**src/rtl/fifo_pkg.sv**
```systemverilog
// Shared constants and types for the synchronous FIFO.
package fifo_pkg;

    localparam int FIFO_DATA_WIDTH = 8;
    localparam int FIFO_DEPTH      = 16;

    typedef logic [FIFO_DATA_WIDTH-1:0] fifo_data_t;

endpackage : fifo_pkg

```
**src/rtl/fifo_mem.sv**
```systemverilog
// DEPTH x DATA_WIDTH register array: one synchronous write port and one
// registered read port whose output holds when no read is requested.
module fifo_mem
    import fifo_pkg::*;
#(
    parameter int DATA_WIDTH = FIFO_DATA_WIDTH,
    parameter int DEPTH      = FIFO_DEPTH,
    localparam int AW        = $clog2(DEPTH)
) (
    input  logic                  clk,
    input  logic                  rst_n,
    input  logic                  we,
    input  logic [AW-1:0]         waddr,
    input  logic [DATA_WIDTH-1:0] wdata,
    input  logic                  re,
    input  logic [AW-1:0]         raddr,
    output logic [DATA_WIDTH-1:0] rdata
);

    logic [DATA_WIDTH-1:0] r_mem [DEPTH];

    // Storage write port.
    // NOTE: the array has no reset on purpose; clearing it would turn every
    // entry into a resettable flop for no functional gain, since the pointers
    // and count already define which entries are meaningful.
    always_ff @(posedge clk) begin
        if (we) begin
            r_mem[waddr] <= wdata;
        end
    end

    // Registered read port: captures the addressed word on an accepted read.
    // NOTE: state is updated with non-blocking assignments so every register
    // samples pre-edge values regardless of process evaluation order.
    always_ff @(posedge clk or negedge rst_n) begin
        if (!rst_n) begin
            rdata <= '0;
        end else if (re) begin
            rdata <= r_mem[raddr];
        end
    end

endmodule : fifo_mem

```
**src/rtl/sync_fifo.sv**
```systemverilog
// Single-clock FIFO: wrapping read/write pointers, an occupancy counter,
// accept logic and full/empty flags decoded from the registered count.
module sync_fifo
    import fifo_pkg::*;
#(
    parameter int DATA_WIDTH     = FIFO_DATA_WIDTH,
    parameter int DEPTH          = FIFO_DEPTH,
    parameter bit PROTOCOL_CHECK = 1'b0,
    localparam int AW            = $clog2(DEPTH)
) (
    input  logic                  clk,
    input  logic                  rst_n,
    input  logic                  wr_en,
    input  logic                  rd_en,
    input  logic [DATA_WIDTH-1:0] data_in,
    output logic [DATA_WIDTH-1:0] data_out,
    output logic                  full,
    output logic                  empty
);

    localparam logic [AW:0] FULL_COUNT = (AW+1)'(DEPTH);

    logic [AW-1:0] r_wr_ptr;
    logic [AW-1:0] r_rd_ptr;
    logic [AW:0]   r_count;
    logic          w_rd_acc;
    logic          w_wr_acc;

    // Flags and accept decisions; a full FIFO still takes a write when a read
    // frees a slot on the same edge, an empty FIFO never bypasses.
    always_comb begin
        full     = (r_count == FULL_COUNT);
        empty    = (r_count == '0);
        w_rd_acc = rd_en && !empty;
        w_wr_acc = wr_en && (!full || w_rd_acc);
    end

    // Pointer and occupancy update; pointers wrap naturally at DEPTH.
    always_ff @(posedge clk or negedge rst_n) begin
        if (!rst_n) begin
            r_wr_ptr <= '0;
            r_rd_ptr <= '0;
            r_count  <= '0;
        end else begin
            if (w_wr_acc) begin
                r_wr_ptr <= r_wr_ptr + 1'b1;
            end
            if (w_rd_acc) begin
                r_rd_ptr <= r_rd_ptr + 1'b1;
            end
            case ({w_wr_acc, w_rd_acc})
                2'b10:   r_count <= r_count + 1'b1;
                2'b01:   r_count <= r_count - 1'b1;
                default: r_count <= r_count;
            endcase
        end
    end

    fifo_mem #(
        .DATA_WIDTH (DATA_WIDTH),
        .DEPTH      (DEPTH)
    ) u_mem (
        .clk   (clk),
        .rst_n (rst_n),
        .we    (w_wr_acc),
        .waddr (r_wr_ptr),
        .wdata (data_in),
        .re    (w_rd_acc),
        .raddr (r_rd_ptr),
        .rdata (data_out)
    );

    // Optional producer/consumer protocol checks; the FIFO itself tolerates
    // violations, so these only flag misbehaving neighbours.
    if (PROTOCOL_CHECK) begin : g_protocol
        a_no_write_when_full: assert property (
            @(posedge clk) disable iff (!rst_n) full |-> !wr_en);
        a_no_read_when_empty: assert property (
            @(posedge clk) disable iff (!rst_n) empty |-> !rd_en);
    end

endmodule : sync_fifo

```
**config.mk**
```make
export PLATFORM = ihp-sg13g2
export DESIGN_NAME = sync_fifo
export DESIGN_NICKNAME = d
export VERILOG_FILES = /design/src/rtl/fifo_pkg.sv /design/src/rtl/fifo_mem.sv /design/src/rtl/sync_fifo.sv
export SDC_FILE = /design/constraint.sdc
export NUM_CORES = 1
export LEC_CHECK = 0
export ABC_AREA = 0
export BUFFER_PORTS_ARGS = -buffer_cell sg13g2_buf_2
export CAP_MARGIN = 10
export CORE_MARGIN = 20
export CORE_UTILIZATION = 60
export DETAILED_ROUTE_END_ITERATION = 16
export PLACE_DENSITY = 0.81
export SYNTH_ARGS = -nofsm -noshare
export SYNTH_HDL_FRONTEND = slang
export SYNTH_HIERARCHICAL = 1
export SYNTH_SLANG_ARGS = --single-unit
```
**constraint.sdc**
```tcl
create_clock -name clk -period 1.35 [get_ports clk]
set_input_delay 0.135 -clock clk [delete_from_list [all_inputs] [get_ports clk]]
set_output_delay 0.135 -clock clk [all_outputs]
set_load 0.1 [all_outputs]
```
; ---- Yosys cells after proc, flatten, opt, wreduce, memory -nomap -nowiden
; Memories as Yosys holds them, arrays and structs flattened. A register that Yosys moved wholly into a read port is not among the register bits.
; Cells that the tools add are included.
[op_classes]
n_addsub = 4
n_mul = 0
div = 0
magnitude_cmp = 0
n_eq_ne = 3
n_shift = 0
n_mux = 3
bitwise = 0
reduce_logical = 8
[op_table]
columns = cell, n
row1 = one-hot mux 5 bit (2 select lines), 1
row2 = "adder 4 x 1 -> 4 bit, second input constant", 2
row3 = "adder 5 x 1 -> 5 bit, second input constant", 1
row4 = "== test 5 bit, second input constant", 1
row5 = zero test 5 bit, 1
row6 = "subtractor 5 x 1 -> 5 bit, second input constant", 1
row7 = zero test 1 bit, 3
row8 = "== test 2 x 1 -> 1 bit, second input constant", 1
row9 = "== test 2 bit, second input constant", 1
row10 = logical AND 1 bit, 2
row11 = two-way mux 1 bit, 2
row12 = nonzero test 2 bit, 1
row13 = logical OR 1 bit, 1
[totals]
regBits = 13
latchBits = 0
ram_bits = 128
mem_bits_ro = 0
word_cells = 22
n_memories = 1
[mem_list]
columns = memory, words, width, rd, rd_clocked_by_memory_dff, wr, line_no
row1 = u_mem.r_mem, 16, 8, 1, 1, 1, fifo_mem.sv:20  ; logic [DATA_WIDTH-1:0] r_mem [DEPTH];

; ---- Longest topological paths before layout
[depth]
word_depth = 7
depth_mapped = 8
depth_no_buf = 7

; ---- Hierarchy
; Netlist, hierarchy kept.
[by_module_without_submodules]
columns = mod, n_inst, cells_per_inst, area_each_um2, seq_area_each_um2
row1 = fifo_mem, 1, 443, 11786.2, 6662.5
row2 = sync_fifo, 1, 70, 1280.9, 636.9

; ---- Least setup slack after synthesis
; OpenSTA, ideal clock, no wires.
[synth_timing]
kind = register -> register
from = register r_count[2]
to = memory u_mem/r_mem[0][0] (netlist bit)
setup_time_ns = 0.122
t_arrival_ns = 1.082
required_time_ns = 1.228
setup_slack_ns = 0.146
stages_incl_launch_ff = 8
cell_sequence = dfrbpq_1 -> nor4_2 -> a21oi_1 -> nor2b_2 -> nand2b_2 -> nor3_2 -> buf_8 -> mux2_1
[synth_between]
elab_chain_cells = 7
elab_cells_between_ends = 9
cone_classes = 1 x eq/ne / 2 x mux / 6 x reduce/logical
[synth_lines]
columns = item, line_no
row1 = "start, declared", sync_fifo.sv:25  ; logic [AW:0] r_count;
row2 = "start signal, assigned", sync_fifo.sv:52  ; 2'b10: r_count <= r_count + 1'b1;
row3 = "start signal, assigned", sync_fifo.sv:53  ; 2'b01: r_count <= r_count - 1'b1;
row4 = "start signal, assigned", sync_fifo.sv:54  ; default: r_count <= r_count;
row5 = zero test 5 bit, sync_fifo.sv:33  ; empty = (r_count == '0);
row6 = zero test 1 bit, sync_fifo.sv:34  ; w_rd_acc = rd_en && !empty;
row7 = logical AND 1 bit, sync_fifo.sv:34
row8 = logical OR 1 bit *, sync_fifo.sv:35  ; w_wr_acc = wr_en && (!full || w_rd_acc);
row9 = logical AND 1 bit *, sync_fifo.sv:35
row10 = named net w_wr_acc, sync_fifo.sv:27  ; logic w_wr_acc;
row11 = two-way mux 1 bit *, fifo_mem.sv:27  ; if (we) begin
row12 = two-way mux 1 bit (implied by the code) *, fifo_mem.sv:28  ; r_mem[waddr] <= wdata;
row13 = "end, declared", fifo_mem.sv:20
; The timed path passes the listed nets; every way through them passes the cells marked *.

; ---- Final worst setup path
[layout_timing]
from = register r_count[2]
to = output full
[layout_between]
elab_chain_cells = 1
[layout_lines]
columns = item, line_no
row1 = == test 5 bit, sync_fifo.sv:32  ; full = (r_count == FULL_COUNT);
row2 = "end, declared", sync_fifo.sv:17  ; output logic full,
; Every way passes these cells.

==> run metrics <==
CTS tree done; fmax 763.4 MHz; WL Metal3 9523 um; combinational share of power 0.260; TritonCTS sink count 149; Die X 187.6 um; DR iter-0 viols 242; pin count of the biggest net entering global routing 17; Syn Area/Cell 25.47 sq um; Final Wtd Congestion 0.4820; Critical Path AT 1170 ps; failing checks max-fanout violations; Critical Path Source Type flip-flop; drc violations 0; clock slew at reported path FFs 30 ps; most common cell after layout, fill and taps aside dfrbpq_1; unrepaired setup endpoints after global routing true; Yosys reg bits 149; Metal2 wire length 11710 um; max-fanout violation count 1; GR Overflow Total 0; CP Capture Type output pin; Final min period 1310 ps; Clk network pwr share 0.252; register area share after synthesis 0.5586; TritonCTS Buffers 49; sequential share of power 0.488; initial antenna violation count 0; routed len/inst 29.22 um; Slew @ Worst Pin 279.0 ps; clock latency on the worst-skew pair 370 ps; tapcells inserted 0; Total Wirelength 22150 um; max-slew violation count 0; Worst Path Max Fanout 4; P_sw 4.700 mW; die footprint 0.03518 sq mm; drt via density 5.943; Layout Area Growth over Synthesis 21.67%; max_cap viols 0; area share of the largest cell type after synthesis 0.5586; Post-Syn Area 0.01307 sq mm; I/O Pins 22; Yosys Warn Count 4; Final Non-Filler Cells 758; site row count 38; drt first pass iters 4; Yosys cell types 33; Setup CP Type reg2out; final setup fails 0; Final period util 0.9703; Die Ht 187.6 um; Starting Density 0.6173; Synth Instances 513; largest cells by area after synthesis dfrbpq_1 56%, mux2_1 19%, mux4_1 7.9%, buf_8 2.3%, buf_4 1.8%; core area 0.02117 sq mm; H-tree levels 5; share of cells above drive strength 1 0.1517; first-pass GRT wire length 34720 um; Max VDD drop 20.94 mV; most frequent cells in the layout 149 x dfrbpq_1, 140 x mux2_1, 128 x tiehi; internal power 15.43 mW; leakage 462.4 nW; HP Class in2reg; PortBufs 21; final HPWL from detailed placement 15830 um; share of the core filled with cells 0.7512; vias in the first global route 4941; critical path data required time 1220 ps; Placed Cells 689; antenna-violating nets left 0; relative slew slack 0.8887; ant diodes 0; switching part of the total power 0.2335; outcome finished, violations left; GRT Overall Usage 0.08594; Clock Root Buffer buf_8; NumNets Final 761; CTS max path bufs 3; vias 4505; skew final 8.540 ps; final hold violations 0; PwrDens 1266 mW/mm^2; Yosys top cell by area dfrbpq_1; DR WL Metal4 915 um
area by class of cell:
type                            count  area (sq um)
Sequential cell                   149          7299
Fill cell                         811          5267
Multi-Input combinational cell    310          4986
Clock buffer                       49          1504
Timing Repair Buffer              107          1098
Tie cell                          128         929.0
Clock inverter                     11         59.88
Inverter                            4         23.59
power groups by stage:
stage	combinational (mW)	clock (mW)	sequential [mW]
after floorplan	4.11	0	9.83
after global placement	4.94	0	9.77
after detailed placement	5.08	0	9.85
after CTS	5.18	5.10	9.83
after global routing	5.59	5.30	9.98
final	5.23	5.08	9.82
cell usage after synthesis:
master / count
nand3_1: 18
a21oi_1: 5
buf_8: 13
nand4_1: 8
nand2b_2: 4
xnor2_1: 7
o21ai_1: 8
or3_1: 1
nor4_1: 1
nand2_2: 1
mux2_1: 140
xor2_1: 4
dfrbpq_1: 149
buf_2: 1
buf_16: 2
nor2b_1: 9
buf_1: 17
nor2_1: 13
mux4_1: 27
buf_4: 16
nor2b_2: 1
nor3_2: 4
inv_1: 4
nand3b_1: 2
nand2_1: 21
a22oi_1: 5
nand2b_1: 16
nor3_1: 4
nor2_2: 4
tiehi: 1
and2_1: 3
or2_1: 3
nor4_2: 1
sequential cells by signal, indices dropped and copies added (netlist names):
register     flops
r_count          5
r_rd_ptr         4
r_wr_ptr         4
u_mem/r_mem    128
u_mem/rdata      8
layer usage:
metal   GRT usage  up-vias  part of all wire
Metal2     0.2163     2066              0.53
Metal4   0.003657        0             0.041
Metal1          -     2332                 -
Metal3     0.1338      107              0.43
Metal5          0        -                 0
kinds of logic (layout without fill, tap and decap cells):
family          count (synthesis)  count (layout)  synth area share
mux                           167             167            0.2731
flops                         149             149            0.5586
simple gates                  114             114           0.08234
buf+inv                        53             171           0.05998
compound gates                 18              18           0.01318
xor+xnor                       11              11           0.01222
other cells                     1             128         0.0005554
worst max-delay path, stage by stage, from the launching register on:
cell and delay, ps:
dfrbpq_1 180, nor4_2 220, buf_2 150, and2_1 90, buf_4 160
final timing paths:
| path | start | endpoint | slack [ps] | cells past startpoint |
|---|---|---|---|---|
| setup / recovery | r_count[2]$_DFFE_PN0P_ | full | 40 | 4 |
| hold / removal | data_in[2] | u_mem/r_mem[5][2]$_DFFE_PP_ | 20 | 2 |
| setup reg to reg | r_count[4]$_DFFE_PN0P_ | u_mem/r_mem[13][6]$_DFFE_PP_ | 80 | 7 |
| hold reg to reg | u_mem/rdata[4]$_DFFE_PN0P_ | u_mem/rdata[4]$_DFFE_PN0P_ | 310 | 1 |
| max in group asynchronous | rst_n | u_mem/rdata[5]$_DFFE_PN0P_ | 630 | 3 |
| min in group asynchronous | rst_n | r_wr_ptr[0]$_DFFE_PN0P_ | 370 | 2 |
through the flow:
step / total power [mW] / TNS, ps / hold slack, ps / worst slack (ps) / area, sq um
floorplan: 13.94 / 0 / 232.0 / 146.0 / 13990
global placement: 14.72 / -83.97 / 308.1 / -18.41 / 14170
detailed placement: 14.93 / -453.7 / 309.7 / -70.10 / 14170
CTS: 20.12 / 0 / 10.43 / 10.08 / 15850
global route: 20.88 / -265.9 / 13.42 / -58.45 / 15900
finish: 20.13 / 0 / 20.57 / 40.13 / 15900
what timing repair did:
item | CTS | global route
hold buffers | 6 | 0
resized for setup | 3 | 4
pin swaps | 0 | 1
endpoints found under the hold margin | 13 | 0
setup buffers | 0 | 3
endpoints found under the setup margin | 10 | 85
No activity file was read; power rests on OpenSTA's default activity.
